**src/rtl/wishbone_arbiter.sv**
```systemverilog
// N-master to 1-slave Wishbone classic arbiter: round-robin, grant held for the
// whole cyc, registered grant decision with a combinational slave-side datapath.
module wishbone_arbiter #(
    parameter int NUM_MASTERS = 2,
    parameter int DATA_WIDTH  = 32,
    parameter int ADDR_WIDTH  = 32,
    parameter int GRANULARITY = 8,
    localparam int SEL_W = DATA_WIDTH / GRANULARITY
) (
    input  logic                          clk_i,
    input  logic                          rst_i,
    input  logic [NUM_MASTERS-1:0]        m_cyc_i,
    input  logic [NUM_MASTERS-1:0]        m_stb_i,
    input  logic [NUM_MASTERS-1:0]        m_we_i,
    input  logic [NUM_MASTERS*ADDR_WIDTH-1:0] m_adr_i,
    input  logic [NUM_MASTERS*DATA_WIDTH-1:0] m_dat_i,
    input  logic [NUM_MASTERS*SEL_W-1:0]  m_sel_i,
    output logic [DATA_WIDTH-1:0]         m_dat_o,
    output logic [NUM_MASTERS-1:0]        m_ack_o,
    output logic                          s_cyc_o,
    output logic                          s_stb_o,
    output logic                          s_we_o,
    output logic [ADDR_WIDTH-1:0]         s_adr_o,
    output logic [DATA_WIDTH-1:0]         s_dat_o,
    output logic [SEL_W-1:0]              s_sel_o,
    input  logic [DATA_WIDTH-1:0]         s_dat_i,
    input  logic                          s_ack_i,
    output logic [NUM_MASTERS-1:0]        grant_o,
    output logic                          busy_o
);

    localparam int IDX_W = (NUM_MASTERS > 1) ? $clog2(NUM_MASTERS) : 1;

    if (NUM_MASTERS < 1 || NUM_MASTERS > 16) begin : g_bad_masters
        $fatal(1, "wishbone_arbiter: NUM_MASTERS must be 1..16");
    end
    if (GRANULARITY != 8 && GRANULARITY != 16 && GRANULARITY != 32) begin : g_bad_gran
        $fatal(1, "wishbone_arbiter: GRANULARITY must be 8, 16 or 32");
    end

    typedef enum logic {IDLE, OWNED} state_e;

    state_e                 state_q, state_d;
    logic [IDX_W-1:0]       owner_q, owner_d;
    logic [IDX_W-1:0]       last_q, last_d;
    logic [NUM_MASTERS-1:0] grant_vec;
    logic                   owner_cyc;
    int                     cand;
    logic                   found;

    logic [ADDR_WIDTH-1:0]  adr_masked [NUM_MASTERS];
    logic [DATA_WIDTH-1:0]  dat_masked [NUM_MASTERS];
    logic [SEL_W-1:0]       sel_masked [NUM_MASTERS];

    always_ff @(posedge clk_i or negedge rst_i) begin
        if (!rst_i) begin
            state_q <= IDLE;
            owner_q <= '0;
            last_q  <= IDX_W'(NUM_MASTERS - 1);
        end else begin
            state_q <= state_d;
            owner_q <= owner_d;
            last_q  <= last_d;
        end
    end

    for (genvar gi = 0; gi < NUM_MASTERS; gi++) begin : g_grant
        assign grant_vec[gi] = (state_q == OWNED) && (owner_q == IDX_W'(gi));
    end

    assign owner_cyc = |(grant_vec & m_cyc_i);

    // Re-arbitrate only when idle or when the owner has released cyc; the
    // search starts one past the last winner and wraps.
    always_comb begin
        state_d = state_q;
        owner_d = owner_q;
        last_d  = last_q;
        found   = 1'b0;
        cand    = 0;
        if (state_q == IDLE || !owner_cyc) begin
            state_d = IDLE;
            for (int k = 1; k <= NUM_MASTERS; k++) begin
                cand = int'(last_q) + k;
                if (cand >= NUM_MASTERS) begin
                    cand = cand - NUM_MASTERS;
                end
                if (!found && |(m_cyc_i & (NUM_MASTERS'(1) << cand))) begin
                    found   = 1'b1;
                    state_d = OWNED;
                    owner_d = IDX_W'(cand);
                    last_d  = IDX_W'(cand);
                end
            end
        end
    end

    for (genvar gi = 0; gi < NUM_MASTERS; gi++) begin : g_mask
        assign adr_masked[gi] = grant_vec[gi] ? m_adr_i[gi*ADDR_WIDTH +: ADDR_WIDTH] : '0;
        assign dat_masked[gi] = grant_vec[gi] ? m_dat_i[gi*DATA_WIDTH +: DATA_WIDTH] : '0;
        assign sel_masked[gi] = grant_vec[gi] ? m_sel_i[gi*SEL_W +: SEL_W] : '0;
    end

    // Grant is one-hot (or zero), so OR-reducing the masked slices is a mux.
    always_comb begin
        s_adr_o = '0;
        s_dat_o = '0;
        s_sel_o = '0;
        for (int i = 0; i < NUM_MASTERS; i++) begin
            s_adr_o = s_adr_o | adr_masked[i];
            s_dat_o = s_dat_o | dat_masked[i];
            s_sel_o = s_sel_o | sel_masked[i];
        end
    end

    assign s_cyc_o = owner_cyc;
    assign s_stb_o = |(grant_vec & m_cyc_i & m_stb_i);
    assign s_we_o  = |(grant_vec & m_we_i);
    assign m_ack_o = {NUM_MASTERS{s_ack_i}} & grant_vec & m_cyc_i;
    assign m_dat_o = s_dat_i;
    assign grant_o = grant_vec;
    assign busy_o  = (state_q == OWNED);

endmodule

```
**config.mk**
```make
export PLATFORM = asap7
export DESIGN_NAME = wishbone_arbiter
export DESIGN_NICKNAME = d
export VERILOG_FILES = /design/src/rtl/wishbone_arbiter.sv
export SDC_FILE = /design/constraint.sdc
export NUM_CORES = 1
export LEC_CHECK = 0
export BUFFER_PORTS_ARGS = -buffer_cell BUFx2_ASAP7_75t_R
export CORE_MARGIN = 1
export CORE_UTILIZATION = 36
export CORNER = TC
export CTS_BUF_LIST = BUFx8_ASAP7_75t_R
export DETAILED_ROUTE_END_ITERATION = 12
export PLACE_DENSITY = 0.82
export SYNTH_ARGS = -nofsm -noshare
export SYNTH_HDL_FRONTEND = slang
export SYNTH_SLANG_ARGS = --single-unit
```
**constraint.sdc**
```tcl
# times in ps, capacitances in fF
create_clock -name clk_i -period 270 [get_ports clk_i]
set_clock_uncertainty 20 [all_clocks]
set_input_delay 54 -clock clk_i [delete_from_list [all_inputs] [get_ports clk_i]]
set_output_delay 54 -clock clk_i [all_outputs]
set_load 0.5 [all_outputs]
```
## Word level (Yosys, flattened, before mapping)

Cells that the tools add are included.

- $lt $le $gt $ge: 2
- Multiplexer cells: 15
- Shift operators: 2
- Add/subtract/negate cells: 4
- Reductions and logical operators: 13
- Bitwise operators: 12

Operators by type and width:

| operator | count |
|---|---|
| $mux 32 | 8 |
| $or 32x32->32 | 2 |
| $shl 1x32->2 const A | 2 |
| $and 2x2->2 | 7 |
| $reduce_or 2->1 | 5 |
| $mux 4 | 2 |
| $mux 1 | 5 |
| $or 4x4->4 | 1 |
| $sub 3x2->4 const B | 1 |
| $add 1x2->3 const B | 1 |
| $ge 3x2->1 const B | 1 |
| $logic_and 1x1->1 | 3 |
| $sub 2x2->3 const B | 1 |
| $add 1x1->2 const B | 1 |
| $ge 2x2->1 const B | 1 |
| $logic_not 1->1 | 2 |
| $not 1->1 | 2 |
| $reduce_and 2->1 | 1 |
| $reduce_bool 2->1 | 1 |
| $logic_or 1x1->1 | 1 |

- Register bits: 3
- Output and inout port bits: 108
- Input bits: 177
- Logic and storage cells: 51

## Depth between registers and ports, before layout

Gate-level depths: netlist of run 1.

- Word-level depth: 16
- Gate-level depth with buffers: 5
- Mapped depth without buffers: 3

## Worst setup path before layout of run 1

No wires, ideal clock.

- Path type: register -> output
- Start point: reg state_q (netlist: busy_o)
- End point: out s_adr_o[10]
- Path slack: 12.8 ps
- Arrival time: 183.2 ps
- Data required time: 196.0 ps
- Path buffers: 2
- Stages on the path, launching flop included: 5
- Path through: DFFASRHQNx1 -> INVx3 -> BUFx6f -> BUFx2 -> AND2x4

- Word-level cells in the longest chain between the ends: 3
- Elaborated cells between the ends (all ways): 5

RTL lines:

| element | RTL line | RTL |
|---|---|---|
| start, declared | 43 | `state_e state_q, state_d;` |
| start signal, assigned | 61 | `state_q <= state_d;` |
| $logic_and 1x1->1 | 68 | `assign grant_vec[gi] = (state_q == OWNED) && (owner_q == IDX_W'(gi));` |
| $mux 32 | 99 | `assign adr_masked[gi] = grant_vec[gi] ? m_adr_i[gi*ADDR_WIDTH +: ADDR_WIDTH] : '0;` |
| $or 32x32->32 * | 110 | `s_adr_o = s_adr_o \| adr_masked[i];` |
| end, declared | 23 | `output logic [ADDR_WIDTH-1:0] s_adr_o,` |

Every way passes the cells marked *; elsewhere a longest branch is shown, timed or not.

## Worst setup path after layout of run 1

- Start point: reg owner_q
- End point: out s_adr_o[8]

- Word-level cells in the longest chain between the ends: 4
- Elaborated cells between the ends (all ways): 6

RTL lines:

| element | RTL line | RTL |
|---|---|---|
| start, declared | 44 | `logic [IDX_W-1:0] owner_q, owner_d;` |
| start signal, assigned | 62 | `owner_q <= owner_d;` |
| $not 1->1 | 68 |  |
| $logic_and 1x1->1 | 68 |  |
| $mux 32 | 99 |  |
| $or 32x32->32 * | 110 |  |

Marked as above.

==> results of run 1 <==
==> layer usage <==
layer / share of wire, % / routed length [um]
M2: 34 / 353
M3: 41 / 430
M4: 14 / 142
M5: 11 / 111
M6: 0.67 / 7
M7: 0 / 0
==> through the flow <==
stage | utilization, % | hold WS [ps] | std cells | power, mW | worst slack [ps]
after floorplan | - | 7.33 | 290 | 0.214 | 12.8
after global placement | 57.0 | 28.2 | 533 | 0.293 | -6.01
after detailed placement | 57.0 | 28.7 | 533 | 0.296 | -10.4
after CTS | 64.8 | 0.916 | 547 | 0.408 | -50.6
after global routing | 66.3 | 1.31 | 550 | 0.432 | -56.9
final | 66.3 | 1.06 | 550 | 0.417 | -51.9
==> state kept, by name, summed over array words and instances (netlist names) <==
| signal | count |
|---|---|
| busy_o | 1 |
| last_q | 1 |
| owner_q | 1 |
==> worst max path at each step <==
| stage | slack (ps) | startpoint | to |
|---|---|---|---|
| 2_1_floorplan | 13 | busy_o | s_adr_o[10] |
| 3_5_place_dp | -10 | owner_q | s_adr_o[24] |
| 6_report | -52 | owner_q | s_adr_o[8] |
| 3_3_place_gp | -6 | owner_q | s_adr_o[4] |
| 5_1_grt | -57 | owner_q | s_adr_o[8] |
| 4_1_cts | -51 | owner_q | s_adr_o[6] |
==> placed cells by master, fill, tap and decap left out <==
cell type    count
AND2x4          75
OAI22x1          1
OA21x2           1
AO22x1           1
BUFx2          186
AO21x1          70
BUFx8            3
OR2x2            1
BUFx12f         13
AND3x1           4
BUFx3           27
AND2x2          66
AND4x1           1
INVx4            1
TIEHIx1          3
DFFASRHQNx1      3
BUFx6f          21
OAI21x1          2
INVx3            1
INVx1            3
AO221x1          1
INVx8            1
NOR2x1           1
==> final cells by class <==
type                       instances  area (um2)
timing repair inverter             1      0.0875
inverter                           4       0.306
clock inverter                     1      0.0437
tap                               64        1.87
sequential                         3        1.14
clock buffer                       3       0.525
timing repair buffer             247        22.4
tie                                3       0.131
fill                             366        25.8
multi-input combinational        224        24.2
==> cells by family after synthesis <==
group / count (synthesis) / share of synthesized area (%)
DFF: 3 / 3.96
buffers and inverters: 60 / 17.8
and+or+nand+nor: 148 / 54.1
AOI/OAI and AO/OA: 76 / 24.0
other: 1 / 0.152
==> power by group through the flow <==
stage	Clock [mW]	Sequential (mW)	Combinational, mW
after floorplan	0	0.0173	0.196
after global routing	0.0473	0.0170	0.367
after global placement	0	0.0169	0.276
after CTS	0.0469	0.0169	0.344
final	0.0463	0.0168	0.354
after detailed placement	0	0.0171	0.279
==> what timing repair did <==
| action | in CTS | in global routing |
|---|---|---|
| setup endpoints to repair | 73 | 76 |
| pin swaps | 14 | 15 |
| hold buffers | 1 | 0 |
| cloned | 7 | 2 |
| setup buffers | 2 | 1 |
| resized for setup | 104 | 17 |
| hold endpoints to repair | 3 | 0 |
==> worst reg2reg max path, stage by stage, from the launching register on <==
cell and delay [ps]:
DFFASRHQNx1 65, BUFx6f 31, BUFx12f 24, BUFx3 20
AO221x1 28
==> flow_metrics.tcl, run 1 <==
set metrics [dict create \
    status "finished with violations" \
    failed_checks "setup timing" \
    root_buffer "BUFx8" \
    first_pass_iters 2 \
    stdcell_area_um2 50.7 \
    rsz0062_at_grt "true" \
    post_drt_wl_per_cell_um 1.90 \
    ys_top_cells_by_area "AND2x2 (30%), AND2x4 (22%), AO21x1 (21%)" \
    synth_area_leader_cell "AND2x2" \
    globalRoutem4Util_pct 5.08 \
    grt_busiest_layer "M2" \
    cp_top_family "buffers and inverters" \
    area_growth_pct 76.6 \
    numCtsBuffers 3 \
    grt_max_degree 25 \
    yosys-top-cells-count "AND2x2 (97), AO21x1 (70), AND2x4 (44)" \
    antenna_cells 0 \
    finalNetCount 664 \
    clockBufferDepth 2 \
    critPathLaunchType "flip-flop" \
    io_pins 285 \
    required_ps 196 \
    clk_pin_slew_worst_paths_ps 9 \
    drc_errors 0 \
    total_leakage_power_nw 53.2 \
    synth_top_area_share_pct 29.6 \
    syn_inst 288 \
    period_share_pct 119 \
    hp-class "primary input to asynchronous set/reset pin" \
    gp_congestion 0.556 \
    vias_per_cell 6.02 \
    setup_viol 75 \
    synthArstFlopShare_pct 100 \
    finalHoldViolCount 0 \
    drive_gt1_share_pct 81.5 \
    cap_violations 0 \
    coreArea_um2 76.5 \
    grt_pass1_wl_um 1600 \
    ys_seq_elements 3 \
    grtUsageTotal_pct 10.3 \
    rows 32 \
    p_sw_share_pct 29.8 \
    setup.worst_path.class "flip-flop to output pin" \
    grt_use_m3_pct 18.7 \
    use_m2_pct 20.0 \
    die_area_um2 119 \
    ant_nets 0 \
    internal_power_uw 293 \
    reg2reg_slack_ps 64 \
    pwr-share-seq_pct 4.0 \
    powerDensity_nw_per_um2 8220 \
    power_frac_clock_pct 11.1 \
    cp_num_cells 6 \
    reg2reg_to "last_q" \
    yosysWarningCount 1 \
    placed_cell_area_um2 43.6 \
    avgSynthCellArea_um2 0.0997 \
    peakVddDrop_v 0.00227 \
    fp.dieW_um 10.9 \
    p_switching_uw 124 \
    synth_area_um2 28.7 \
    cp.arrival_ps 248 \
    path_cells "BUFx6f, BUFx12f, AND2x2, AO21x1, AND2x4, BUFx2" \
    cts.htree.levels 1 \
    slowest_stage "DFFASRHQNx1" \
    drv_slew 0 \
    setup_slack_ps -51.9 \
    clock_latency_ps 40 \
    portBuffers 220 \
    synth_cell_types 22 \
    p_comb_share_pct 84.9 \
    ys.flop_type "DFFASRHQNx1" \
    slew_headroom_pct 83.2 \
    grt_pass1_vias 3373 \
    crit_buf_inv 3 \
    worstRegToRegCells 4 \
    start_util_pct 37.5 \
    max_stage_delay_ps 67 \
    cts_tree "built" \
    dp_hpwl_um 819 \
    grt_overflow 0 \
    wl_um 1050 \
    yosysSeqAreaShare_pct 3.96 \
    vias 3310 \
    cp_max_fo 14 \
    fmax_mhz 3110 \
    rr_startpoint "owner_q" \
    die_h_um 10.9 \
    cp-end-kind "output pin" \
    tightest_slew_ps 53.6 \
    timing.final.crit_period_ps 322 \
    first_iter_violations 59 \
    yosysMostFrequentCell "AND2x2" \
    tns_ps -3465 \
    cts_sinks 3 \
]
(Power assumes the default switching activity.)
==> run 2: changes to the inputs <==
- SKIP_LAST_GASP: default -> 1
==> run 2 against run 1 <==
The run still ends with setup timing unresolved. Critical path depth unchanged. Non-clock buffer count unchanged. Fmax increased by 0.10%. Design area is 0.72% lower. Sequential power barely moved. Core utilization shrank 0.48 points. Hold slack worse by 0.23 ps. Via count down 0.54%. Setup slack gained 0.34 ps.
==> flow_metrics.tcl, run 2 (synthesis results as in run 1) <==
set metrics [dict create \
    finalHoldViolCount 0 \
    clock_latency_ps 40 \
    route.layer.m2.wl_um 348 \
    die_area_um2 119 \
    placed_cell_area_um2 43.6 \
    numCtsBuffers 3 \
    drive_gt1_share_pct 81.5 \
    vias 3292 \
    pre_cts_ws_ps -10.4 \
    setup_viol 75 \
    period_share_pct 119 \
    stdcell_area_um2 50.3 \
    worstRegToRegCells 4 \
    grt_overflow 0 \
    vias_per_cell 5.99 \
    root_buffer "BUFx8" \
    final_cell_mix "BUFx2 (191), AND2x4 (72), AO21x1 (70)" \
    total_leakage_power_nw 52.5 \
    first_pass_iters 2 \
    ant_nets 0 \
    total_power_uw 413 \
    die_h_um 10.9 \
    failed_checks "setup timing" \
    cts_tree "built" \
    grtUsageTotal_pct 10.3 \
    setup_slack_ps -51.6 \
    grt_max_degree 25 \
    wl_m3_um 430 \
    hp-class "primary input to asynchronous set/reset pin" \
    rr_startpoint "owner_q" \
    timing.final.crit_period_ps 322 \
    peakVddDrop_v 0.00242 \
    tightest_slew_ps 54.9 \
    cp.arrival_ps 248 \
    setup.worst_path.class "flip-flop to output pin" \
    gp_congestion 0.556 \
    rsz0062_at_grt "true" \
    drv_slew 0 \
    wl_um 1050 \
    layout_commonest_cell "BUFx2" \
    reg2reg_slack_ps 64 \
    cts.htree.levels 1 \
    antenna_cells 0 \
    required_ps 196 \
    grt_pass1_vias 3367 \
    drc_errors 0 \
    powerDensity_nw_per_um2 8200 \
    fp.dieW_um 10.9 \
    cts_sinks 3 \
    rows 32 \
    post_drt_wl_per_cell_um 1.90 \
    first_iter_violations 66 \
    dp_hpwl_um 819 \
    slew_headroom_pct 82.9 \
    critPathLaunchType "flip-flop" \
    wl_m4_um 146 \
    whs_ps 0.826 \
    coreArea_um2 76.5 \
    clockBufferDepth 2 \
    fmax_mhz 3110 \
    area_growth_pct 75.4 \
    cp_max_fo 17 \
    start_util_pct 37.5 \
    grt_pass1_wl_um 1600 \
    status "finished with violations" \
    io_pins 285 \
    clk_pin_slew_worst_paths_ps 9 \
    cap_violations 0 \
    finalNetCount 664 \
    portBuffers 220 \
    reg2reg_to "last_q" \
    cp-end-kind "output pin" \
]
[run 2: cell types whose count changed in the layout (fill, tap and decap cells not counted)]
cell / before / now
BUFx3: 27 / 24
AND2x4: 75 / 72
BUFx6f: 21 / 19
AND2x2: 66 / 69
BUFx2: 186 / 191
[run 2: report_power, final]
group,leakage (nW),switching [mW],internal [mW]
clock network,0.742,0.00840,0.0380
logic,51.2,0.113,0.237
registers,0.565,0.00231,0.0145
total,52.5,0.123,0.290
[run 2: layout make-up]
type	count	area, um2
Fill cell	376	26.2
Multi-Input combinational cell	224	24.0
Timing Repair Buffer	247	22.2
Tap cell	64	1.87
Sequential cell	3	1.14
Clock buffer	3	0.525
Inverter	4	0.306
Tie cell	3	0.131
Timing Repair inverter	1	0.0875
Clock inverter	1	0.0437
[run 2: how the worst max path moves through the flow]
| stage | endpoint | start | slack [ps] |
|---|---|---|---|
| 2_1_floorplan | s_adr_o[10] | busy_o | 13 |
| 3_3_place_gp | s_adr_o[4] | owner_q | -6 |
| 3_5_place_dp | s_adr_o[24] | owner_q | -10 |
| 4_1_cts | s_adr_o[6] | owner_q | -51 |
| 5_1_grt | s_adr_o[20] | owner_q | -55 |
| 6_report | s_adr_o[20] | owner_q | -52 |
[run 2: routing by layer]
layer	GRT usage, %	vias to the layer above	part of all wire [%]
M2	19.9	1551	33
M6	0.905	2	0.67
M7	0	-	0
M4	5.25	145	14
M5	6.35	26	11
M1	-	1281	-
M3	18.8	287	41
[run 2: stage by stage]
step / std cells / TNS, ps / util [%]
global route: 550 / -3805 / 65.8
CTS: 547 / -3492 / 64.5
detailed placement: 533 / -376 / 57.0
floorplan: 290 / 0 / -
global placement: 533 / -181 / 57.0
finish: 550 / -3458 / 65.8
[run 2: what timing repair did]
action                                  in CTS  in global routing
endpoints found under the setup margin      73                 76
gates cloned                                 7                  2
hold buffers                                 1                  0
pin swaps                                   14                 15
hold endpoints to repair                     3                  0
setup buffers                                2                  1
resized for setup                           92                 19
[run 2: worst max-delay path, cell delays in order (launching register included)]
cell         delay [ps]
DFFASRHQNx1          67
BUFx6f               34
INVx8                16
BUFx12f              22
AO21x1               25
AND2x4               22
BUFx6f               14
==> run 3: changes to the inputs <==
- PLACE_DENSITY: 0.82 -> 0.93
- SKIP_LAST_GASP: 1 -> default
==> run 3 against run 2 <==
The run still ends with setup timing unresolved. Sequential share of layout area increased by 0.18 points. Register-to-register slack better by 8 ps. Critical path type unchanged. Flip-flop and latch count is the same. Non-clock buffer count is 10 lower. Fmax increased by 0.58%. Critical path depth stayed put.
==> flow_metrics.tcl, run 3 (synthesis results as in run 1) <==
set metrics [dict create \
    required_ps 196 \
    coreArea_um2 76.5 \
    tightest_slew_ps 57.5 \
    wl_um 1050 \
    drive_gt1_share_pct 81.1 \
    peakVddDrop_v 0.00192 \
    dp_hpwl_um 869 \
    timing.final.crit_period_ps 320 \
    finalNetCount 653 \
    cp.arrival_ps 246 \
    setup_slack_ps -49.7 \
    vias 3270 \
    cts_sinks 3 \
    die_area_um2 119 \
    die_h_um 10.9 \
    slew_headroom_pct 82.0 \
    grt_pass1_wl_um 1610 \
    multi_input_area_um2 22.5 \
    vias_per_cell 6.07 \
    fillers 396 \
    hp-class "primary input to asynchronous set/reset pin" \
    cp-end-kind "output pin" \
    finalHoldViolCount 0 \
    clock_latency_ps 40 \
    first_pass_iters 4 \
    setup_viol 75 \
    layout_commonest_cell "BUFx2" \
    io_pins 285 \
    numCtsBuffers 3 \
    portBuffers 220 \
    clk_pin_slew_worst_paths_ps 9 \
    cts_tree "built" \
    root_buffer "BUFx8" \
    area_growth_pct 62.2 \
    rows 32 \
    whs_ps 1.19 \
    failed_checks "setup timing" \
    antenna_cells 0 \
    first_iter_violations 64 \
    rsz0062_at_grt "true" \
    cap_violations 0 \
    period_share_pct 118 \
    final_util_pct 60.9 \
    cp_top_family "buffers and inverters" \
    grt_pass1_vias 3336 \
    post_drt_wl_per_cell_um 1.95 \
    cp_max_fo 38 \
    fp.dieW_um 10.9 \
    gp_congestion 0.578 \
    grt_overflow 0 \
    regArea_um2 1.14 \
    grt_max_degree 39 \
    path_cells "BUFx6f, INVx5, BUFx24, AO21x1, AND2x4, BUFx2" \
    total_leakage_power_nw 46.5 \
    clockBufferDepth 2 \
    powerDensity_nw_per_um2 8020 \
    setup.worst_path.class "flip-flop to output pin" \
    cts.htree.levels 1 \
    status "finished with violations" \
    start_util_pct 37.5 \
    crit_buf_inv 4 \
    drc_errors 0 \
    slowest_stage "DFFASRHQNx1" \
    drv_slew 0 \
    grtUsageTotal_pct 10.3 \
    final_cell_mix "BUFx2 (201), AND2x2 (95), AO21x1 (70)" \
    fmax_mhz 3130 \
    ant_nets 0 \
    critPathLaunchType "flip-flop" \
    max_stage_delay_ps 56 \
]
[run 3: layer usage]
| metal | GRT usage (%) | up-vias | share of wire [%] | wire length [um] |
|---|---|---|---|---|
| M6 | 0.852 | 0 | 0.66 | 7 |
| M2 | 18.6 | 1531 | 30 | 321 |
| M4 | 5.75 | 153 | 15 | 156 |
| M7 | 0 | - | 0 | 0 |
| M5 | 6.42 | 28 | 11 | 118 |
| M3 | 19.4 | 299 | 43 | 449 |
| M1 | - | 1259 | - | - |
[run 3: path summary, 6_finish.rpt]
| path | startpoint | end | slack [ps] | depth (start not counted) |
|---|---|---|---|---|
| min reg2reg | last_q | last_q | 70 | 2 |
| max in group asynchronous | rst_i | last_q | 208 | 2 |
| min | rst_i | owner_q | 1 | 2 |
| max reg2reg | busy_o | last_q | 72 | 4 |
| max | owner_q | s_adr_o[20] | -50 | 6 |
| min in group clk_i | m_cyc_i[1] | owner_q | 26 | 2 |
[run 3: power breakdown]
part	switching [mW]	internal [mW]	total (mW)
combinational	0.102	0.209	0.311
clock	0.00826	0.0379	0.0462
sequential	0.00190	0.0145	0.0164
total	0.112	0.261	0.374
[run 3: final cells by class]
type	count	share of cell area, %
Clock buffer	3	1.13
Clock inverter	1	0.0939
Inverter	4	0.564
Multi-Input combinational cell	224	48.4
Sequential cell	3	2.44
Tap cell	64	4.01
Tie cell	3	0.282
Timing Repair Buffer	237	43.1
[run 3: metrics by stage]
| stage | area [um2] | instances | power, mW | TNS [ps] | setup slack, ps |
|---|---|---|---|---|---|
| 2_1_floorplan | 28.8 | 290 | 0.214 | 0 | 12.8 |
| 3_3_place_gp | 43.3 | 528 | 0.292 | -951 | -18.4 |
| 3_5_place_dp | 43.3 | 528 | 0.296 | -1094 | -21.3 |
| 4_1_cts | 46.1 | 538 | 0.370 | -2846 | -43.2 |
| 5_1_grt | 46.6 | 539 | 0.388 | -3341 | -51.1 |
| 6_report | 46.6 | 539 | 0.374 | -3064 | -49.7 |
[run 3: repair_timing]
| item | 4_1_cts | 5_1_grt |
|---|---|---|
| resized for setup | 40 | 10 |
| hold buffers | 1 | 0 |
| hold endpoints to repair | 3 | 0 |
| cloned | 2 | 0 |
| endpoints found under the setup margin | 75 | 76 |
| pin swaps | 20 | 15 |
| setup buffers | 3 | 1 |
